$ cat config.mk
export PLATFORM = asap7
export DESIGN_NAME = hazard_sequencer_flat
export DESIGN_NICKNAME = d
export VERILOG_FILES = /design/src/rtl/hazard_sequencer_if.sv /design/src/rtl/hazard_sequencer.sv /design/src/flat_wrapper.sv
export SDC_FILE = /design/constraint.sdc
export NUM_CORES = 1
export LEC_CHECK = 0
export BUFFER_PORTS_ARGS = -buffer_cell BUFx2_ASAP7_75t_R
export CORE_MARGIN = 3
export CORE_UTILIZATION = 40
export CORNER = TC
export CTS_CLUSTER_SIZE = 10
export DETAILED_ROUTE_END_ITERATION = 8
export GPL_TIMING_DRIVEN = 0
export PLACE_DENSITY_LB_ADDON = 0.3
export SLEW_MARGIN = 20
export SYNTH_ARGS = -nofsm -noshare
export SYNTH_HDL_FRONTEND = slang
export SYNTH_SLANG_ARGS = --single-unit
$ cat constraint.sdc
# times in ps, capacitances in fF
create_clock -name clk -period 345 [get_ports clk]
set_clock_uncertainty 15 [all_clocks]
set_input_delay 51.75 -clock clk [delete_from_list [all_inputs] [get_ports clk]]
set_output_delay 51.75 -clock clk [all_outputs]
set_load 2 [all_outputs]
$ cat src/rtl/hazard_sequencer_if.sv
// hazard_sequencer_if
// Groups the hazard inputs that the 5-stage pipeline reports and the
// register enable/flush controls that the sequencer drives back.
//   master : pipeline side (drives hazard info, receives controls)
//   slave  : sequencer side (receives hazard info, drives controls)
// Signals:
//   id_rs, id_rt, id_uses_rt     ID-stage source registers
//   ex_regdst, ex_mem_read       EX-stage load destination
//   mem_branch_taken             branch resolved taken in MEM
//   mem_req, mem_ready           data-memory handshake in MEM
//   pc_write .. exmem_flush      pipeline register enables / bubbles
//   mem_err                      sticky memory timeout flag
interface hazard_sequencer_if;
  logic [4:0] id_rs;
  logic [4:0] id_rt;
  logic       id_uses_rt;
  logic [4:0] ex_regdst;
  logic       ex_mem_read;
  logic       mem_branch_taken;
  logic       mem_req;
  logic       mem_ready;
  logic       pc_write;
  logic       ifid_write;
  logic       ifid_flush;
  logic       idex_write;
  logic       idex_flush;
  logic       exmem_write;
  logic       exmem_flush;
  logic       mem_err;

  modport master (
    output id_rs, id_rt, id_uses_rt, ex_regdst, ex_mem_read,
           mem_branch_taken, mem_req, mem_ready,
    input  pc_write, ifid_write, ifid_flush, idex_write, idex_flush,
           exmem_write, exmem_flush, mem_err
  );

  modport slave (
    input  id_rs, id_rt, id_uses_rt, ex_regdst, ex_mem_read,
           mem_branch_taken, mem_req, mem_ready,
    output pc_write, ifid_write, ifid_flush, idex_write, idex_flush,
           exmem_write, exmem_flush, mem_err
  );
endinterface

$ cat src/rtl/hazard_sequencer.sv
// hazard_sequencer
// Stall/flush controller for the 5-stage MIPS pipeline. Resolves three
// events with fixed priority (memory wait > taken branch > load-use) and
// drives the write-enables and flushes of the PC, IF/ID, ID/EX and EX/MEM
// registers. Outputs are combinational from registered state plus the
// current hazard inputs.
// Ports:
//   clk           rising-edge clock
//   rst_n         synchronous active-low reset
//   hz            hazard_sequencer_if.slave (hazard inputs, controls out)
//   stall_cycles  (HAZARD_PERF_EN only) saturating count of pc_write=0 cycles
//   flush_count   (HAZARD_PERF_EN only) saturating count of branch flushes
// Parameters:
//   LOAD_LAT      stall cycles per load-use hazard (1..15)
//   MEM_TIMEOUT   MEM_WAIT cycles before forced release + mem_err (1..65535)
// Optional feature macro: HAZARD_PERF_EN
module hazard_sequencer #(
  parameter int LOAD_LAT    = 1,
  parameter int MEM_TIMEOUT = 255
) (
  input  logic                clk,
  input  logic                rst_n,
  hazard_sequencer_if.slave   hz
`ifdef HAZARD_PERF_EN
  ,
  output logic [31:0]         stall_cycles,
  output logic [15:0]         flush_count
`endif
);

  typedef enum logic [1:0] {RUN, LOAD_STALL, MEM_WAIT} state_t;
  typedef enum logic [1:0] {ACT_DEFAULT, ACT_FREEZE, ACT_FLUSH, ACT_STALL} act_t;

  state_t      state;
  state_t      state_next;
  act_t        act;
  logic [3:0]  lcnt;
  logic [3:0]  lcnt_next;
  logic [15:0] wcnt;
  logic [15:0] wcnt_next;
  logic [16:0] wcnt_inc;
  logic        mem_err_q;
  logic        mem_err_next;
  logic        load_use;
  logic        mem_wait;

  assign load_use = hz.ex_mem_read && (hz.ex_regdst != 5'd0) &&
                    ((hz.ex_regdst == hz.id_rs) ||
                     (hz.id_uses_rt && (hz.ex_regdst == hz.id_rt)));
  // mem_ready only matters while a request is outstanding.
  assign mem_wait = hz.mem_req && !hz.mem_ready;
  assign wcnt_inc = {1'b0, wcnt} + 17'd1;

  // State register
  always_ff @(posedge clk) begin
    if (!rst_n) begin
      state     <= RUN;
      lcnt      <= 4'd0;
      wcnt      <= 16'd0;
      mem_err_q <= 1'b0;
    end else begin
      state     <= state_next;
      lcnt      <= lcnt_next;
      wcnt      <= wcnt_next;
      mem_err_q <= mem_err_next;
    end
  end

  // Next-state and action selection
  always_comb begin
    state_next   = state;
    lcnt_next    = lcnt;
    wcnt_next    = wcnt;
    mem_err_next = mem_err_q;
    act          = ACT_DEFAULT;
    if (rst_n) begin
      case (state)
        RUN: begin
          if (mem_wait) begin
            act        = ACT_FREEZE;
            state_next = MEM_WAIT;
            wcnt_next  = 16'd1;
          end else if (hz.mem_branch_taken) begin
            act = ACT_FLUSH;
          end else if (load_use) begin
            act = ACT_STALL;
            if (LOAD_LAT > 1) begin
              state_next = LOAD_STALL;
              lcnt_next  = 4'(LOAD_LAT - 1);
            end
          end
        end
        LOAD_STALL: begin
          if (mem_wait) begin
            // Remaining stall cycles are dropped; the frozen pipeline
            // re-presents any hazard once the wait clears.
            act        = ACT_FREEZE;
            state_next = MEM_WAIT;
            wcnt_next  = 16'd1;
            lcnt_next  = 4'd0;
          end else if (hz.mem_branch_taken) begin
            act        = ACT_FLUSH;
            state_next = RUN;
            lcnt_next  = 4'd0;
          end else begin
            act = ACT_STALL;
            if (lcnt <= 4'd1) begin
              state_next = RUN;
              lcnt_next  = 4'd0;
            end else begin
              lcnt_next = lcnt - 4'd1;
            end
          end
        end
        MEM_WAIT: begin
          if (mem_wait) begin
            // The RUN cycle that entered the wait already counted as one,
            // so expiry is detected on the cycle the count would reach
            // MEM_TIMEOUT; that cycle is released instead of frozen.
            if (wcnt_inc >= 17'(MEM_TIMEOUT)) begin
              mem_err_next = 1'b1;
              state_next   = RUN;
              wcnt_next    = 16'd0;
            end else begin
              act       = ACT_FREEZE;
              wcnt_next = wcnt_inc[15:0];
            end
          end else begin
            state_next = RUN;
            wcnt_next  = 16'd0;
          end
        end
        default: begin
          state_next = RUN;
          lcnt_next  = 4'd0;
          wcnt_next  = 16'd0;
        end
      endcase
    end
  end

  // Action decode to register controls
  always_comb begin
    hz.pc_write    = 1'b1;
    hz.ifid_write  = 1'b1;
    hz.ifid_flush  = 1'b0;
    hz.idex_write  = 1'b1;
    hz.idex_flush  = 1'b0;
    hz.exmem_write = 1'b1;
    hz.exmem_flush = 1'b0;
    case (act)
      ACT_FREEZE: begin
        hz.pc_write    = 1'b0;
        hz.ifid_write  = 1'b0;
        hz.idex_write  = 1'b0;
        hz.exmem_write = 1'b0;
      end
      ACT_FLUSH: begin
        hz.ifid_flush  = 1'b1;
        hz.idex_flush  = 1'b1;
        hz.exmem_flush = 1'b1;
      end
      ACT_STALL: begin
        hz.pc_write   = 1'b0;
        hz.ifid_write = 1'b0;
        hz.idex_flush = 1'b1;
      end
      default: ;
    endcase
  end

  assign hz.mem_err = mem_err_q;

`ifdef HAZARD_PERF_EN
  // Performance counters
  always_ff @(posedge clk) begin
    if (!rst_n) begin
      stall_cycles <= 32'd0;
      flush_count  <= 16'd0;
    end else begin
      if ((act == ACT_FREEZE || act == ACT_STALL) && (stall_cycles != '1))
        stall_cycles <= stall_cycles + 32'd1;
      if ((act == ACT_FLUSH) && (flush_count != '1))
        flush_count <= flush_count + 16'd1;
    end
  end
`endif

endmodule

$ cat src/flat_wrapper.sv
// flat-port wrapper written by rule: the top's interface ports become plain ports
module hazard_sequencer_flat 
#(
  parameter int LOAD_LAT    = 1,
  parameter int MEM_TIMEOUT = 255
)
  (clk, rst_n, hz_id_rs, hz_id_rt, hz_id_uses_rt, hz_ex_regdst, hz_ex_mem_read, hz_mem_branch_taken, hz_mem_req, hz_mem_ready, hz_pc_write, hz_ifid_write, hz_ifid_flush, hz_idex_write, hz_idex_flush, hz_exmem_write, hz_exmem_flush, hz_mem_err);
  hazard_sequencer_if hz_i ();
  input  logic clk;
  input  logic rst_n;
  input wire logic [$bits(hz_i.id_rs)-1:0] hz_id_rs;
  input wire logic [$bits(hz_i.id_rt)-1:0] hz_id_rt;
  input wire logic [$bits(hz_i.id_uses_rt)-1:0] hz_id_uses_rt;
  input wire logic [$bits(hz_i.ex_regdst)-1:0] hz_ex_regdst;
  input wire logic [$bits(hz_i.ex_mem_read)-1:0] hz_ex_mem_read;
  input wire logic [$bits(hz_i.mem_branch_taken)-1:0] hz_mem_branch_taken;
  input wire logic [$bits(hz_i.mem_req)-1:0] hz_mem_req;
  input wire logic [$bits(hz_i.mem_ready)-1:0] hz_mem_ready;
  output wire logic [$bits(hz_i.pc_write)-1:0] hz_pc_write;
  output wire logic [$bits(hz_i.ifid_write)-1:0] hz_ifid_write;
  output wire logic [$bits(hz_i.ifid_flush)-1:0] hz_ifid_flush;
  output wire logic [$bits(hz_i.idex_write)-1:0] hz_idex_write;
  output wire logic [$bits(hz_i.idex_flush)-1:0] hz_idex_flush;
  output wire logic [$bits(hz_i.exmem_write)-1:0] hz_exmem_write;
  output wire logic [$bits(hz_i.exmem_flush)-1:0] hz_exmem_flush;
  output wire logic [$bits(hz_i.mem_err)-1:0] hz_mem_err;
  assign hz_i.id_rs = hz_id_rs;
  assign hz_i.id_rt = hz_id_rt;
  assign hz_i.id_uses_rt = hz_id_uses_rt;
  assign hz_i.ex_regdst = hz_ex_regdst;
  assign hz_i.ex_mem_read = hz_ex_mem_read;
  assign hz_i.mem_branch_taken = hz_mem_branch_taken;
  assign hz_i.mem_req = hz_mem_req;
  assign hz_i.mem_ready = hz_mem_ready;
  assign hz_pc_write = hz_i.pc_write;
  assign hz_ifid_write = hz_i.ifid_write;
  assign hz_ifid_flush = hz_i.ifid_flush;
  assign hz_idex_write = hz_i.idex_write;
  assign hz_idex_flush = hz_i.idex_flush;
  assign hz_exmem_write = hz_i.exmem_write;
  assign hz_exmem_flush = hz_i.exmem_flush;
  assign hz_mem_err = hz_i.mem_err;
  hazard_sequencer #(.LOAD_LAT(LOAD_LAT), .MEM_TIMEOUT(MEM_TIMEOUT)) u_core (.clk(clk), .rst_n(rst_n), .hz(hz_i));
endmodule
==> results.json, run 1 <==
{
  "period_needed_ps": 331,
  "layout_setup_ws_ps": 13.6,
  "netlist_area_um2": 11.0,
  "overflow": 0,
  "path_cells": "OR3x1 > OR2x4 > OA211x2 > INVx1 > BUFx2 > BUFx2",
  "clk_latency_ps": 39,
  "fill_cells": 144,
  "fin_cells": 164,
  "p_per_area_nw_per_um2": 5120,
  "tritoncts": "done",
  "synth_area_leader_cell": "DFFHQNx1",
  "holdCritStartpoint": "rst_n",
  "crit_type": "reg2out",
  "vias_per_cell": 5.62,
  "initial_core_util_pct": 43.6,
  "end_kind": "primary output",
  "die_area_um2": 126,
  "syn_to_final_growth_pct": 32.6,
  "worst-r2r-cell-count": 6,
  "relSlewSlack_pct": 83.6,
  "die_h_um": 11.2,
  "setup_tns_ps": 0,
  "fin_nets": 152,
  "rows": 18,
  "rrSetupSlack_ps": 89,
  "first_pass_iters": 2,
  "grt_pass1_wl_um": 434,
  "fp.dieW_um": 11.2,
  "grt_max_degree": 11,
  "synth_fp_nets": 116,
  "worst_ir_drop_vdd_uv": 3150,
  "status": "finished, final reports clean",
  "path_clk_slew_ps": 19,
  "clockBufferDepth": 2,
  "n_antenna_cell": 0,
  "ios": 30,
  "syn_area_per_cell_um2": 0.117,
  "grt_use_total_pct": 2.79,
  "crit_slowest_cell": "DFFHQNx1",
  "finalHoldViolations": 0,
  "slowest_delay_ps": 64,
  "dpl_worst_slack_ps": 22.6,
  "seq_area_frac_synth_pct": 26.5,
  "power.switching_mw": 0.0195,
  "postRouteAntennaNets": 0,
  "total_power_mw": 0.0747,
  "cp_data_required_time_ps": 278,
  "drive_above_1_share_pct": 58.6,
  "synth_seq_cells": 10,
  "synth_top_area_share_pct": 26.5,
  "dp.cells": 159,
  "finalCritPeriodShare_pct": 96.1,
  "worstPathArrival_ps": 265,
  "r2r-end": "u_core.wcnt[6]$_SDFFE_PN0P_",
  "synth_area_leaders": "DFFHQNx1, XNOR2x2, OA21x2",
  "start_kind": "register",
  "timing.fmax_mhz": 3020,
  "routed_wirelength_um": 286,
  "post-route-drc-count": 0,
  "syn_inst": 94,
  "cts.sinks": 10,
  "numPortBuffers": 29,
  "dp_hpwl_um": 243,
  "drt-initial-drc-count": 3,
  "clkPwrFrac_pct": 26.7,
  "grt_pass1_vias": 948,
  "rsz0062_at_grt": "no",
  "rr_startpoint": "u_core.wcnt[1]$_SDFFE_PN0P_",
  "num_vias": 922,
  "wl_m2_um": 73,
  "worst_slew_pin_slew_ps": 52.6,
  "wl_m3_um": 123,
  "hold_class": "in2reg",
  "p_seq_share_pct": 47.3,
  "route.m4.wl_um": 59,
  "drv_slew": 0,
  "gp_congestion": 0.528,
  "cts-htree-levels": 1,
  "async_reset_ff_share_pct": 0,
  "max-cap-violations": 0,
  "holdPathStages": 2,
  "p_sw_share_pct": 26.2,
  "intPower_mw": 0.0551,
  "cts_hold_buffers": 0,
  "pwr-share-comb_pct": 26.0,
  "wire_per_inst_um": 1.74,
  "cts_buffers": 3,
  "crit_top_cell": "BUFx2",
  "ys_types": 22,
  "post_cts_resized": 0,
  "ys_warn_count": 1,
  "setup_viol": 0,
  "ys.flop_type": "DFFHQNx1",
  "holdPathEnd": "u_core.wcnt[0]$_SDFFE_PN0P_",
  "p_leak_nw": 13.7,
  "coreArea_um2": 25.2,
  "cp_max_fo": 4,
  "cts-root-buf": "BUFx2"
}
timing repair:
item                                    in CTS  in global routing
setup buffers                                3                  1
cloned                                       0                  0
endpoints found under the setup margin       4                  1
pin swaps                                    1                  1
through the flow:
stage               hold slack (ps)  utilization (%)  cell area (um^2)
finish                         38.3             57.9              14.6
global route                   36.8             57.9              14.6
CTS                            37.3             57.8              14.6
detailed placement             39.2             56.2              14.2
global placement               38.0             56.2              14.2
floorplan                      36.5                -              11.0
worst max path at each step:
| stage | start | endpoint | slack, ps | cells after the start |
|---|---|---|---|---|
| detailed placement | u_core.wcnt[4]$_SDFFE_PN0P_ | hz_pc_write | 23 | 7 |
| finish | u_core.wcnt[1]$_SDFFE_PN0P_ | hz_idex_write | 14 | 6 |
| global route | u_core.wcnt[1]$_SDFFE_PN0P_ | hz_idex_write | 4 | 6 |
| floorplan | u_core.wcnt[4]$_SDFFE_PN0P_ | hz_pc_write | 39 | 6 |
| CTS | u_core.wcnt[1]$_SDFFE_PN0P_ | hz_pc_write | 4 | 6 |
| global placement | u_core.wcnt[4]$_SDFFE_PN0P_ | hz_pc_write | 23 | 7 |
cells by family after synthesis:
family	after synthesis	share of synthesized area, %
AOI/OAI and AO/OA	24	23.6
xor gates and xnor gates	10	14.7
buffers and inverters	21	9.68
DFF	10	26.5
and+or+nand+nor	29	25.5
state kept, by name, indices dropped and copies added, names as in the netlist:
register and flops:
u_core.hz.mem_err 1, u_core.wcnt 8, u_core.state 1
final cells by class:
type | instances | area [um^2] | share of cell area (%)
buffer | 3 | 0.219 | 1.50
clock buffer | 3 | 0.219 | 1.50
inverter | 16 | 0.700 | 4.80
multi-input combinational | 63 | 7.01 | 48.1
sequential | 10 | 2.92 | 20.0
tap | 36 | 1.05 | 7.20
timing repair buffer | 33 | 2.46 | 16.9
power by group through the flow:
stage,clock (mW),sequential (mW),combinational [mW]
after global placement,0,0.0365,0.0195
final,0.0199,0.0353,0.0194
after global routing,0.0216,0.0352,0.0202
after detailed placement,0,0.0365,0.0198
after floorplan,0,0.0364,0.0121
after CTS,0.0204,0.0353,0.0197
layer usage:
metal	vias to the layer above	track usage, %	share of wire (%)
M3	49	4.83	43
M4	16	3.00	21
M1	390	-	-
M5	0	2.38	10
M7	-	0	0
M2	467	3.89	26
M6	0	0	0
worst max-delay path: cells and delay by family, from the launching register on:
family,cells,cell delay (ps)
AOI/OAI and AO/OA,1,37
buffers and inverters,3,52
DFF,1,64
and+or+nand+nor,2,72
synthesized netlist by cell type (all sizes together) (3+ instances only):
master  instances
INV            16
OA21           12
DFFHQN         10
XNOR2          10
AND3            8
OA211           8
AND2            5
BUF             5
OR3             4
AND4            3
placed cells by master, fill, tap and decap left out, types with 2 or more instances in the layout:
cell type	synthesis	layout
XNOR2x2	9	9
OA21x2	12	12
OR3x1	4	4
AND3x1	8	8
NAND2x1	2	2
INVx1	16	16
AND4x1	3	3
AND2x2	4	4
BUFx2	5	35
BUFx3	0	4
AND5x1	2	2
OA211x2	8	8
AOI21x1	2	2
DFFHQNx1	10	10
(Power assumes the default switching activity.)
==> run 2, diff against run 1 <==
- CAP_MARGIN: default -> 20
- CELL_PAD_IN_SITES_DETAIL_PLACEMENT: default -> 1
- CELL_PAD_IN_SITES_GLOBAL_PLACEMENT: default -> 2
- CORE_UTILIZATION: 40 -> 29
- PLACE_DENSITY_LB_ADDON: 0.3 -> 0.12
==> run 2 against run 1 <==
Net effect: via count is 0.87% higher; power is 0.18% higher; cell area is 0.10% higher; non-clock buffer count shrank 2; critical path depth is the same; clock power hardly changed; count of clock-buffer cells in the layout stayed put; first-iteration DRC count grew to 5.3 times the previous value; sequential power about the same; worst setup slack lost 2.0 ps; critical path type unchanged; largest cell class unchanged; highest routed layer unchanged.
==> results.json, run 2 (synthesis gave the netlist of run 1 again) <==
{
  "p_per_area_nw_per_um2": 5130,
  "drv_slew": 0,
  "critPathTopFamily": "simple AND/OR/NAND/NOR gates",
  "die_area_um2": 148,
  "grt_pass1_wl_um": 478,
  "num_vias": 930,
  "ios": 30,
  "clockBufferDepth": 2,
  "tritoncts": "done",
  "path_clk_slew_ps": 19,
  "path_cells": "OR4x1 > OR2x4 > OA211x2 > INVx2 > BUFx2 > BUFx2",
  "cts_buffers": 3,
  "p_seq_share_pct": 47.2,
  "first_pass_iters": 2,
  "slowest_delay_ps": 62,
  "gp_congestion": 0.468,
  "timing.fmax_mhz": 3000,
  "worst_slew_pin_slew_ps": 55.8,
  "drive_above_1_share_pct": 58.7,
  "postRouteAntennaNets": 0,
  "clkPwrFrac_pct": 26.8,
  "dp_hpwl_um": 267,
  "holdPathStages": 1,
  "wire_per_inst_um": 1.85,
  "grt_pass1_vias": 1002,
  "clk_latency_ps": 39,
  "syn_to_final_growth_pct": 32.8,
  "cp.buffers_inverters": 3,
  "start_kind": "register",
  "routed_wirelength_um": 310,
  "vias_per_cell": 5.54,
  "regMostFlops": "u_core.wcnt",
  "grt_max_degree": 11,
  "grt_use_total_pct": 2.59,
  "power.switching_mw": 0.0197,
  "initial_core_util_pct": 31.8,
  "cp_max_fo": 4,
  "layout_commonest_cell": "BUFx2",
  "crit_type": "reg2out",
  "finalCritPeriodShare_pct": 96.7,
  "finalHoldViolations": 0,
  "fp.dieW_um": 12.2,
  "hold_class": "reg2reg",
  "drt-initial-drc-count": 16,
  "rsz0062_at_grt": "no",
  "max-cap-violations": 0,
  "cts-root-buf": "BUFx2",
  "numPortBuffers": 29,
  "status": "finished, final reports clean",
  "mostFrequentLayoutCells": "BUFx2, INVx1, OA21x2, DFFHQNx1, XNOR2x2",
  "rrSetupSlack_ps": 92,
  "cts.sinks": 10,
  "worstPathArrival_ps": 267,
  "relSlewSlack_pct": 82.6,
  "p_sw_share_pct": 26.3,
  "setup_viol": 0,
  "setup_tns_ps": 0,
  "worst-r2r-cell-count": 5,
  "cp_data_required_time_ps": 278,
  "n_antenna_cell": 0,
  "total_power_mw": 0.0748,
  "die_h_um": 12.2,
  "cts-htree-levels": 1,
  "end_kind": "primary output",
  "worst_ir_drop_vdd_uv": 787,
  "post-route-drc-count": 0,
  "overflow": 0,
  "fin_nets": 150,
  "crit_top_cell": "BUFx2",
  "period_needed_ps": 333,
  "pwr-share-comb_pct": 26.0,
  "p_leak_nw": 13.3,
  "rows": 21,
  "crit_slowest_cell": "DFFHQNx1",
  "coreArea_um2": 34.6,
  "intPower_mw": 0.0551,
  "crit_cells": 6,
  "holdWs_ps": 39.1,
  "largest_reg_flops": 8
}
-- run 2: area by class of cell --
cell class	count	area [um^2]
Fill cell	253	20.0
Multi-Input combinational cell	63	7.01
Sequential cell	10	2.92
Timing Repair Buffer	31	2.29
Tap cell	42	1.22
Inverter	16	0.714
Clock buffer	3	0.219
Buffer	3	0.219
-- run 2: worst paths after layout --
| check | start | to |
|---|---|---|
| worst max-delay path | u_core.wcnt[3]$_SDFFE_PN0P_ | hz_idex_write |
| worst min register to register | u_core.hz.mem_err$_SDFFE_PN0P_ | u_core.hz.mem_err$_SDFFE_PN0P_ |
| worst max register to register | u_core.wcnt[1]$_SDFFE_PN0P_ | u_core.wcnt[3]$_SDFFE_PN0P_ |
| worst min-delay path | u_core.hz.mem_err$_SDFFE_PN0P_ | u_core.hz.mem_err$_SDFFE_PN0P_ |
-- run 2: timing repair --
action	4_1_cts	5_1_grt
endpoints found under the hold margin	0	0
gates resized for setup	0	1
endpoints found under the setup margin	4	1
hold buffers	0	0
pin swaps	1	1
setup buffers	2	0
-- run 2: worst reg2reg max path: cells and delay by family, from the launching register on --
family	cells	stage delay [ps]
AOI/OAI and AO/OA	2	56
DFF	1	65
and+or+nand+nor	3	105
-- run 2: power by group through the flow --
stage               combinational [mW]  clock (mW)  sequential (mW)
finish                          0.0195      0.0200           0.0353
global route                    0.0206      0.0220           0.0352
CTS                             0.0197      0.0209           0.0352
detailed placement              0.0200           0           0.0365
global placement                0.0198           0           0.0365
floorplan                       0.0121           0           0.0364
-- run 2: layer usage --
layer | GRT usage (%) | up-vias | routed length (um)
M7 | 0 | - | 0
M6 | 0 | 0 | 0
M5 | 2.63 | 0 | 55
M4 | 2.70 | 22 | 49
M3 | 3.81 | 43 | 106
M2 | 4.11 | 479 | 98
M1 | - | 386 | -
-- run 2: metrics by stage --
step | area (um^2) | utilization (%) | setup slack (ps) | instances
finish | 14.6 | 42.2 | 11.6 | 168
CTS | 14.6 | 42.1 | 3.57 | 168
global placement | 14.3 | 41.4 | 18.6 | 165
detailed placement | 14.3 | 41.4 | 18.6 | 165
floorplan | 11.0 | - | 38.9 | 94
global route | 14.6 | 42.2 | 0.499 | 168
